<file path="src/rtl/logic_axi4_stream_demux_router.sv">
`timescale 1ns/1ps
// logic_axi4_stream_demux_router
//   Routes AXI4-Stream packets from one Rx port to one of N Tx ports by
//   decoding tdest on the first beat of each packet. Unmapped packets are
//   dropped (UNMAPPED_MODE=0) or routed to the extra port OUTPUTS
//   (UNMAPPED_MODE=1). Every Tx port has a 2-entry registered skid buffer.
// Ports
//   aclk, areset           : clock, asynchronous active-high reset
//   rx_*                   : AXI4-Stream slave (tvalid/tready/tdata/tkeep/tdest/tuser/tlast)
//   tx_*                   : N packed AXI4-Stream masters, N = OUTPUTS + UNMAPPED_MODE
//   drop_count             : saturating count of dropped packets
// MAP holds entry i at bits [i*TDEST_WIDTH +: TDEST_WIDTH]; the default maps entry i to tdest i.

package logic_axi4_stream_demux_router_pkg;
    function automatic logic [511:0] default_map(input int unsigned n, input int unsigned w);
        logic [511:0] m;
        logic [31:0]  v;
        m = '0;
        for (int unsigned i = 0; i < n && i < 16; i++) begin
            v = i;
            for (int unsigned b = 0; b < w && b < 32; b++) begin
                if (i * w + b < 512) m[9'(i * w + b)] = v[5'(b)];
            end
        end
        return m;
    endfunction
endpackage

module logic_axi4_stream_demux_router
    import logic_axi4_stream_demux_router_pkg::*;
#(
    parameter int unsigned  OUTPUTS          = 4,
    parameter int unsigned  TDATA_BYTES      = 4,
    parameter int unsigned  TDEST_WIDTH      = 4,
    parameter int unsigned  TUSER_WIDTH      = 1,
    parameter int unsigned  UNMAPPED_MODE    = 0,
    parameter logic [511:0] MAP              = default_map(OUTPUTS, TDEST_WIDTH),
    parameter int unsigned  DROP_COUNT_WIDTH = 16,
    localparam int unsigned N                = OUTPUTS + UNMAPPED_MODE
) (
    input  logic                          aclk,
    input  logic                          areset,
    input  logic                          rx_tvalid,
    output logic                          rx_tready,
    input  logic [8*TDATA_BYTES-1:0]      rx_tdata,
    input  logic [TDATA_BYTES-1:0]        rx_tkeep,
    input  logic [TDEST_WIDTH-1:0]        rx_tdest,
    input  logic [TUSER_WIDTH-1:0]        rx_tuser,
    input  logic                          rx_tlast,
    output logic [N-1:0]                  tx_tvalid,
    input  logic [N-1:0]                  tx_tready,
    output logic [N*8*TDATA_BYTES-1:0]    tx_tdata,
    output logic [N*TDATA_BYTES-1:0]      tx_tkeep,
    output logic [N*TDEST_WIDTH-1:0]      tx_tdest,
    output logic [N*TUSER_WIDTH-1:0]      tx_tuser,
    output logic [N-1:0]                  tx_tlast,
    output logic [DROP_COUNT_WIDTH-1:0]   drop_count
);

    localparam int unsigned DW = 8 * TDATA_BYTES;
    localparam int unsigned PW = DW + TDATA_BYTES + TDEST_WIDTH + TUSER_WIDTH + 1;
    localparam int unsigned SW = (N > 1) ? $clog2(N) : 1;

    typedef enum logic [1:0] {IDLE, ROUTE, DROP} state_t;

    state_t                        state_q, state_d;
    logic [SW-1:0]                 sel_q, sel_d;
    logic                          ready_en_q;
    logic [DROP_COUNT_WIDTH-1:0]   drop_q, drop_d;
    logic [PW-1:0]                 head_q [N];
    logic [PW-1:0]                 head_d [N];
    logic [PW-1:0]                 tail_q [N];
    logic [PW-1:0]                 tail_d [N];
    logic [1:0]                    cnt_q  [N];
    logic [1:0]                    cnt_d  [N];

    logic [OUTPUTS-1:0]            map_hit;
    logic                          dec_hit;
    logic [SW-1:0]                 dec_idx;
    logic [SW-1:0]                 cur_sel;
    logic                          first_drop;
    logic                          dropping;
    logic                          full_sel;
    logic                          accept;
    logic [PW-1:0]                 rx_payload;

    assign rx_payload = {rx_tdata, rx_tkeep, rx_tdest, rx_tuser, rx_tlast};

    for (genvar g = 0; g < OUTPUTS; g++) begin : g_map
        assign map_hit[g] = (MAP[g*TDEST_WIDTH +: TDEST_WIDTH] == rx_tdest);
    end

    // Lowest matching MAP index wins.
    always_comb begin
        dec_hit = 1'b0;
        dec_idx = '0;
        for (int unsigned i = 0; i < OUTPUTS; i++) begin
            if (!dec_hit && map_hit[i]) begin
                dec_hit = 1'b1;
                dec_idx = SW'(i);
            end
        end
    end

    // rx_tready depends on state, buffer occupancy and rx_tdest only, never rx_tvalid.
    always_comb begin
        first_drop = (state_q == IDLE) && !dec_hit && (UNMAPPED_MODE == 0);
        cur_sel    = (state_q == IDLE) ? (dec_hit ? dec_idx : SW'(OUTPUTS)) : sel_q;
        dropping   = first_drop || (state_q == DROP);
        full_sel   = 1'b0;
        for (int unsigned i = 0; i < N; i++) begin
            if (cur_sel == SW'(i) && cnt_q[i] == 2'd2) full_sel = 1'b1;
        end
        rx_tready = ready_en_q && (dropping || !full_sel);
        accept    = rx_tvalid && rx_tready;
    end

    always_comb begin
        state_d = state_q;
        sel_d   = sel_q;
        drop_d  = drop_q;
        unique case (state_q)
            IDLE: begin
                if (accept) begin
                    if (first_drop && drop_q != '1) drop_d = drop_q + DROP_COUNT_WIDTH'(1);
                    if (!rx_tlast) begin
                        if (first_drop) begin
                            state_d = DROP;
                        end else begin
                            state_d = ROUTE;
                            sel_d   = cur_sel;
                        end
                    end
                end
            end
            ROUTE, DROP: begin
                if (accept && rx_tlast) state_d = IDLE;
            end
            default: state_d = IDLE;
        endcase
    end

    // Skid buffers: head drives the port, tail only fills while head is stalled.
    always_comb begin
        for (int unsigned i = 0; i < N; i++) begin
            logic push, pop;
            head_d[i] = head_q[i];
            tail_d[i] = tail_q[i];
            cnt_d[i]  = cnt_q[i];
            push = accept && !dropping && (cur_sel == SW'(i));
            pop  = (cnt_q[i] != 2'd0) && tx_tready[i];
            case (cnt_q[i])
                2'd0: begin
                    if (push) begin
                        head_d[i] = rx_payload;
                        cnt_d[i]  = 2'd1;
                    end
                end
                2'd1: begin
                    if (push && pop) begin
                        head_d[i] = rx_payload;
                    end else if (push) begin
                        tail_d[i] = rx_payload;
                        cnt_d[i]  = 2'd2;
                    end else if (pop) begin
                        cnt_d[i] = 2'd0;
                    end
                end
                default: begin
                    if (pop) begin
                        head_d[i] = tail_q[i];
                        cnt_d[i]  = 2'd1;
                    end
                end
            endcase
        end
    end

    always_ff @(posedge aclk or posedge areset) begin
        if (areset) begin
            state_q    <= IDLE;
            sel_q      <= '0;
            ready_en_q <= 1'b0;
            drop_q     <= '0;
            for (int unsigned i = 0; i < N; i++) begin
                head_q[i] <= '0;
                tail_q[i] <= '0;
                cnt_q[i]  <= '0;
            end
        end else begin
            state_q    <= state_d;
            sel_q      <= sel_d;
            ready_en_q <= 1'b1;
            drop_q     <= drop_d;
            for (int unsigned i = 0; i < N; i++) begin
                head_q[i] <= head_d[i];
                tail_q[i] <= tail_d[i];
                cnt_q[i]  <= cnt_d[i];
            end
        end
    end

    for (genvar g = 0; g < N; g++) begin : g_tx
        assign tx_tvalid[g] = (cnt_q[g] != 2'd0);
        assign {tx_tdata[g*DW +: DW], tx_tkeep[g*TDATA_BYTES +: TDATA_BYTES],
                tx_tdest[g*TDEST_WIDTH +: TDEST_WIDTH], tx_tuser[g*TUSER_WIDTH +: TUSER_WIDTH],
                tx_tlast[g]} = head_q[g];
    end

    assign drop_count = drop_q;

endmodule

</file>
<file path="config.mk">
export PLATFORM = asap7
export DESIGN_NAME = logic_axi4_stream_demux_router
export DESIGN_NICKNAME = d
export VERILOG_FILES = /design/src/rtl/logic_axi4_stream_demux_router.sv
export SDC_FILE = /design/constraint.sdc
export NUM_CORES = 1
export LEC_CHECK = 0
export BUFFER_PORTS_ARGS = -buffer_cell BUFx2_ASAP7_75t_R
export CORE_MARGIN = 2
export CORE_UTILIZATION = 64
export CORNER = BC
export CTS_BUF_LIST = BUFx16f_ASAP7_75t_R
export DETAILED_ROUTE_END_ITERATION = 8
export PLACE_DENSITY = 0.89
export SYNTH_ARGS = -nofsm -noshare
export SYNTH_HDL_FRONTEND = slang
export SYNTH_SLANG_ARGS = --single-unit
</file>
<file path="constraint.sdc">
# times in ps, capacitances in fF
create_clock -name aclk -period 1180 [get_ports aclk]
set_input_delay 177 -clock aclk [delete_from_list [all_inputs] [get_ports aclk]]
set_output_delay 177 -clock aclk [all_outputs]
set_load 10 [all_outputs]
</file>
==> results_tabular.tex, run 1 <==
\begin{tabular}{lr}
\hline
Metric & Value \\
\hline
\multicolumn{2}{l}{\textbf{Status}} \\
Outcome & finished, final reports clean \\
\multicolumn{2}{l}{\textbf{Drt}} \\
Total via count after detailed routing & 19701 \\
DR iter-0 viols & 629 \\
Final wirelength & 6540 um \\
Post-route DRC & 0 \\
Remaining number of nets flagged by the antenna check after routing & 0 \\
Avg WL per Cell & 2.69 um \\
Number of iterations in the first detailed-routing pass & 4 \\
Routed via count divided by cell count & 8.10 \\
\multicolumn{2}{l}{\textbf{Power and ir drop}} \\
Peak ir drop on the vdd network & 2.64 mV \\
Pwr Total & 0.00189 W \\
Leakage power & 149 nW \\
Power per standard cell area & 6280 mW/mm2 \\
\multicolumn{2}{l}{\textbf{Yosys}} \\
Synthesized instance count & 1780 \\
Async set-or-reset flop fraction in the synthesized netlist & 1.00 \\
Syn. warnings & 1 \\
Mapped cell area & 266 um2 \\
Mean Syn Cell Area & 0.150 um2 \\
Prevailing post-synth register cell & DFFASRHQNx1\_ASAP7\_75t\_R \\
Proportion of synthesized chip area in sequential cells & 0.519 \\
Register bit total from synthesis & 365 \\
Distinct cell type count after synthesis & 31 \\
\multicolumn{2}{l}{\textbf{Finish}} \\
Area Overhead vs Synth & 12.9\% \\
Count of placed standard cells in the final layout, fillers left out & 2431 \\
Multi-input combinational cell area & 103 um2 \\
Commonest non-fill, non-tap cell in the layout & TIEHIx1\_ASAP7\_75t\_R \\
Fraction of final layout cells sized beyond drive strength 1 & 0.218 \\
Filler cells & 1945 \\
Area taken by flip-flops and latches & 138 um2 \\
Diode count & 0 \\
Commonest cells after routing, fill and taps aside & TIEHIx1\_ASAP7\_75t\_R (366), DFFASRHQNx1\_ASAP7\_75t\_R (365), INVx1\_ASAP7\_75t\_R (295) \\
Number of nets at the end of the flow & 2320 \\
\multicolumn{2}{l}{\textbf{Placement}} \\
IO buf count & 237 \\
Routability congestion estimate & 0.599 \\
Detailed placement HPWL & 4290 um \\
Placed cell count & 2398 \\
\multicolumn{2}{l}{\textbf{Clock network}} \\
Clock latency of the later-clocked register in the worst-skew pair & 61 ps \\
Number of buffers on the longest clock path & 3 \\
Root buffer cell & BUFx16f\_ASAP7\_75t\_R \\
Post-CTS sizing & 0 \\
Total setup buffers inserted after CTS & 0 \\
Clock transition at path regs & 17 ps \\
Sink Count & 365 \\
CTS tree & done \\
Quantity of hold-fixing buffers added after cts & 0 \\
\# H-tree levels & 1 \\
Number of buffers created by CTS & 19 \\
\multicolumn{2}{l}{\textbf{Global routing}} \\
GRT Total Usage & 0.129 \\
Number of global-route vias before repair & 17306 \\
Largest net degree at the start of global routing & 123 \\
Global-route wire length before repair & 9970 um \\
Gr ovfl total & 0 \\
\multicolumn{2}{l}{\textbf{Setup path}} \\
Register-to-register path setup slack & 709 ps \\
Critical-path cell list & BUFx2, NOR2x1, AO31x2, AO32x1, AO22x1, NOR2x1, BUFx2 \\
Nature of the critical path startpoint & input pin \\
Maximum cell stage delay along the critical path & 71 ps \\
Kind of end point of the critical path & primary output \\
Largest fanout of any net on the critical path & 71 \\
Critical-path cell with the highest stage delay & AO31x2\_ASAP7\_75t\_R \\
Required @ worst endpoint & 1003 ps \\
Worst setup path class & in2out \\
Crit path arrival time & 459 ps \\
\multicolumn{2}{l}{\textbf{Timing}} \\
Achievable clock frequency & 1570 MHz \\
RSZ-0062 raised after global routing & no \\
Worst-Margin Slew & 266 ps \\
Worst Skew & 7.44 ps \\
Fin. max-slew vios & 0 \\
Post-layout min period & 636 ps \\
Worst hold slack across all endpoints & 41.5 ps \\
TNS Setup & 0 ps \\
Max-Slew Margin vs Limit & 0.170 \\
Number of endpoints with negative hold slack in the final report & 0 \\
Number of failing setup endpoints in the final timing report & 0 \\
Ratio of final minimum period to clock period & 0.539 \\
\multicolumn{2}{l}{\textbf{Floorplan}} \\
Die extent in x & 24.4 um \\
Die outline height & 24.4 um \\
Number of placed I/O pins & 238 \\
Initial Util & 0.657 \\
Total Die Area & 596 um2 \\
Number of rows in the core area & 74 \\
Standard cell core area & 406 um2 \\
\multicolumn{2}{l}{\textbf{Worst hold path}} \\
Min-delay worst type & reg2reg \\
\multicolumn{2}{l}{\textbf{Job}} \\
Max-capacitance violation count & 0 \\
\hline
\end{tabular}
report_power, final:
group / switching, W / internal (W)
clock: 0.000165 / 0.000153
combinational: 0.000634 / 0.000251
sequential: 0.0000718 / 0.000614
final timing paths:
check / startpoint / endpoint / cells after the start
max: rx_tdest[2] / rx_tready / 7
min: drop_count[15] / drop_count[15] / 1
max reg2reg: state_q[0] / tail_q[114] / 5
min reg2reg: drop_count[15] / drop_count[15] / 1
max in group asynchronous: areset / tail_q[75] / 3
min in group asynchronous: areset / tail_q[138] / 2
metrics by stage:
step | setup WS [ps] | instance area [um2] | utilization
floorplan | 303 | 282 | -
global placement | 561 | 294 | 0.724
detailed placement | 558 | 294 | 0.724
CTS | 557 | 301 | 0.742
global route | 545 | 301 | 0.742
finish | 544 | 301 | 0.742
critical path, delay by kind of cell:
kind / cells / cell delay [ps]
AND/OR/NAND/NOR: 2 / 36
buffers and inverters: 2 / 50
AO/OA/AOI/OAI: 3 / 163
cell usage after synthesis (13+ instances only):
master                   number  area, um2
AND3x1_ASAP7_75t_R           17       1.49
DFFASRHQNx1_ASAP7_75t_R     365        138
XNOR2x2_ASAP7_75t_R          13       2.08
AND4x1_ASAP7_75t_R           94       9.59
OR4x1_ASAP7_75t_R            17       1.74
OAI22x1_ASAP7_75t_R          66       9.62
BUFx2_ASAP7_75t_R           122       8.89
INVx1_ASAP7_75t_R           292       12.8
NAND2x1_ASAP7_75t_R         183       16.0
OAI21x1_ASAP7_75t_R          17       1.98
BUFx3_ASAP7_75t_R            16       1.40
OA21x2_ASAP7_75t_R          178       18.2
AO22x1_ASAP7_75t_R          165       21.7
AO21x1_ASAP7_75t_R          168       14.7
routing by layer:
metal,vias to the layer above,GRT usage,wire [um],part of all wire
M7,-,0.000473,0,0
M3,2133,0.266,3250,0.50
M4,213,0.0392,1160,0.18
M6,0,0.000103,0,0
M2,10705,0.303,1910,0.29
M1,6650,-,-,-
M5,0,0.0229,228,0.035
cells by family after synthesis:
group           synth area share
flops                      0.519
buf+inv                   0.0932
simple gates               0.124
xor+xnor                 0.00782
other cells             0.000164
compound gates             0.256
sequential cells by signal, summed over array words and instances (netlist names):
name,flops
tail_q,168
tx_tdata,128
drop_count,16
tx_tdest,16
tx_tkeep,16
cnt_q,8
tx_tlast,4
tx_tuser,4
sel_q,2
state_q,2
ready_en_q,1
cell type report:
type,count,share of cell area
inverter,292,0.0425
clock buffer,19,0.0203
tie,366,0.0532
multi-input combinational,975,0.344
tap,148,0.0143
clock inverter,14,0.00402
sequential,365,0.460
timing repair buffer,252,0.0620
No activity file was read; power rests on OpenSTA's default activity.
==> inputs of run 2 (changes only) <==
- CORE_UTILIZATION: 64 -> 59
- PLACE_DENSITY: 0.89 -> 0.83
- clock period: 1180 -> 620 ps (I/O delays scaled with it)
==> run 2 against run 1 <==
Against the previous run: sequential share of layout area down 0.11 points; combinational power rose by 90%; worst hold slack lost 0.62 ps; die area is 7.1% higher; sequential power increased by 91%; via count down 0.81%; total power increased by 90%; first-iteration DRC count decreased by 26%; critical endpoint unchanged.
==> results_tabular.tex, run 2 (synthesis gave the netlist of run 1 again) <==
\begin{tabular}{lr}
\hline
Metric & Value \\
\hline
\multicolumn{2}{l}{\textbf{Status}} \\
Outcome & finished, final reports clean \\
\multicolumn{2}{l}{\textbf{Drt}} \\
Routed via count divided by cell count & 8.00 (-1.3\%) \\
DRT M2 WL & 2040 um (+7.2\%) \\
DR iter-0 viols & 468 (-26\%) \\
Post-route DRC & 0 (unchanged) \\
Final wirelength & 6570 um (+0.40\%) \\
Number of iterations in the first detailed-routing pass & 5 (+1) \\
Total via count after detailed routing & 19541 (-0.81\%) \\
Routed wl M3 & 3220 um (-0.92\%) \\
Routed length on M4 & 1070 um (-7.6\%) \\
Avg WL per Cell & 2.69 um (about the same) \\
Remaining number of nets flagged by the antenna check after routing & 0 (unchanged) \\
\multicolumn{2}{l}{\textbf{Finish}} \\
Max FFs per register & 168 (unchanged) \\
Register bank with the most flops & tail\_q \\
Number of nets at the end of the flow & 2323 (+0.13\%) \\
Commonest cells after routing, fill and taps aside & TIEHIx1\_ASAP7\_75t\_R (366), DFFASRHQNx1\_ASAP7\_75t\_R (365), INVx1\_ASAP7\_75t\_R (294) \\
Finished Core Util & 0.677 (-0.0651) \\
Area Overhead vs Synth & 13.2\% \\
Diode count & 0 (unchanged) \\
Fraction of final layout cells sized beyond drive strength 1 & 0.220 (+0.00146) \\
Commonest non-fill, non-tap cell in the layout & TIEHIx1\_ASAP7\_75t\_R \\
\multicolumn{2}{l}{\textbf{Clock network}} \\
Total setup buffers inserted after CTS & 0 (unchanged) \\
Root buffer cell & BUFx16f\_ASAP7\_75t\_R \\
Clock latency of the later-clocked register in the worst-skew pair & 57 ps (-4 ps) \\
Post-CTS sizing & 0 (unchanged) \\
Quantity of hold-fixing buffers added after cts & 0 (unchanged) \\
\# H-tree levels & 1 (unchanged) \\
Sink Count & 365 (unchanged) \\
Clock transition at path regs & 15 ps (-3 ps) \\
Number of buffers created by CTS & 19 (unchanged) \\
CTS tree & done \\
Number of buffers on the longest clock path & 3 (unchanged) \\
\multicolumn{2}{l}{\textbf{Timing}} \\
RSZ-0062 raised after global routing & no \\
Achievable clock frequency & 2350 MHz \\
Number of failing setup endpoints in the final timing report & 0 (unchanged) \\
Fin. max-slew vios & 0 (unchanged) \\
Worst Skew & 5.85 ps (-1.59 ps) \\
TNS Setup & 0 ps (unchanged) \\
Worst setup slack after layout & 194 ps (-350 ps) \\
Worst-Margin Slew & 258 ps (-7.84 ps) \\
Worst hold slack across all endpoints & 40.9 ps (-0.616 ps) \\
Ratio of final minimum period to clock period & 0.687 \\
Number of endpoints with negative hold slack in the final report & 0 (unchanged) \\
Max-Slew Margin vs Limit & 0.195 (+0.0245) \\
Post-layout min period & 426 ps \\
\multicolumn{2}{l}{\textbf{Placement}} \\
Routability congestion estimate & 0.584 (-2.5\%) \\
Detailed placement HPWL & 4430 um (+3.3\%) \\
Setup WS pre-CTS & 166 ps (-392 ps) \\
IO buf count & 237 (unchanged) \\
\multicolumn{2}{l}{\textbf{Setup path}} \\
Largest fanout of any net on the critical path & 25 (-65\%) \\
Nature of the critical path startpoint & register \\
Register-to-register path setup slack & 209 ps (-500 ps) \\
Required @ worst endpoint & 527 ps (-476 ps) \\
Worst R2R Path Depth & 6 (+1) \\
Worst setup path class & reg2out \\
Crit path arrival time & 333 ps (-126 ps) \\
Kind of end point of the critical path & primary output \\
\multicolumn{2}{l}{\textbf{Global routing}} \\
Gr ovfl total & 0 (unchanged) \\
Largest net degree at the start of global routing & 122 (-0.81\%) \\
GRT Total Usage & 0.119 (-0.00988) \\
Number of global-route vias before repair & 17374 (+0.39\%) \\
Global-route wire length before repair & 9980 um (+0.11\%) \\
\multicolumn{2}{l}{\textbf{Power and ir drop}} \\
Leakage power & 150 nW (+0.63\%) \\
Power per standard cell area & 11900 mW/mm2 (+89\%) \\
Peak ir drop on the vdd network & 5.81 mV (+120\%) \\
Pwr Total & 0.00359 W (+90\%) \\
\multicolumn{2}{l}{\textbf{Floorplan}} \\
Number of rows in the core area & 78 (+5.4\%) \\
Total Die Area & 638 um2 (+7.1\%) \\
Standard cell core area & 446 um2 (+9.9\%) \\
Die outline height & 25.3 um (+3.5\%) \\
Number of placed I/O pins & 238 (unchanged) \\
Die extent in x & 25.3 um (+3.5\%) \\
Initial Util & 0.598 (-0.0591) \\
\multicolumn{2}{l}{\textbf{Job}} \\
Max-capacitance violation count & 0 (unchanged) \\
\multicolumn{2}{l}{\textbf{Worst hold path}} \\
Min-delay worst type & reg2reg \\
WHS Path Cells & 1 (unchanged) \\
\hline
\end{tabular}
-- run 2: report_power, final --
part	total [W]	internal [W]	switching (W)
registers	0.00131	0.00117	0.000137
logic	0.00168	0.000479	0.00120
clock network	0.000598	0.000289	0.000309
total	0.00359	0.00194	0.00165
-- run 2: area by class of cell --
type	count	area, um2
fillers	2299	144
flip-flops and latches	365	138
multi-input cells	975	103
repair buffers	255	19.2
tie cells	366	16.0
inverters	292	12.8
clock buffers	19	6.09
well taps	156	4.55
clock inverters	14	1.11
-- run 2: worst max-delay path: stages (launching register included) --
cell                     delay (ps)
DFFASRHQNx1_ASAP7_75t_R         100
INVx1_ASAP7_75t_R                52
AND3x1_ASAP7_75t_R               26
AO32x1_ASAP7_75t_R               18
AO22x1_ASAP7_75t_R               34
NOR2x1_ASAP7_75t_R               14
BUFx2_ASAP7_75t_R                28
-- run 2: worst paths after layout --
path,startpoint,to
max,cnt_q[7],rx_tready
min in group asynchronous,areset,tx_tdata[7]
min,drop_count[15],drop_count[15]
max in group asynchronous,areset,tx_tdata[41]
max reg2reg,state_q[0],tail_q[19]
min reg2reg,drop_count[15],drop_count[15]
-- run 2: through the flow --
step	cell area, um2	cells
final	302	2442
after CTS	302	2442
after floorplan	282	2145
after global routing	302	2442
after detailed placement	294	2409
after global placement	294	2409
-- run 2: layer usage --
layer | vias to the layer above | part of all wire | track usage
M1 | 6656 | - | -
M2 | 10869 | 0.31 | 0.278
M3 | 1812 | 0.49 | 0.243
M4 | 202 | 0.16 | 0.0388
M5 | 2 | 0.036 | 0.0234
M6 | 0 | 0 | 0
M7 | - | 0 | 0
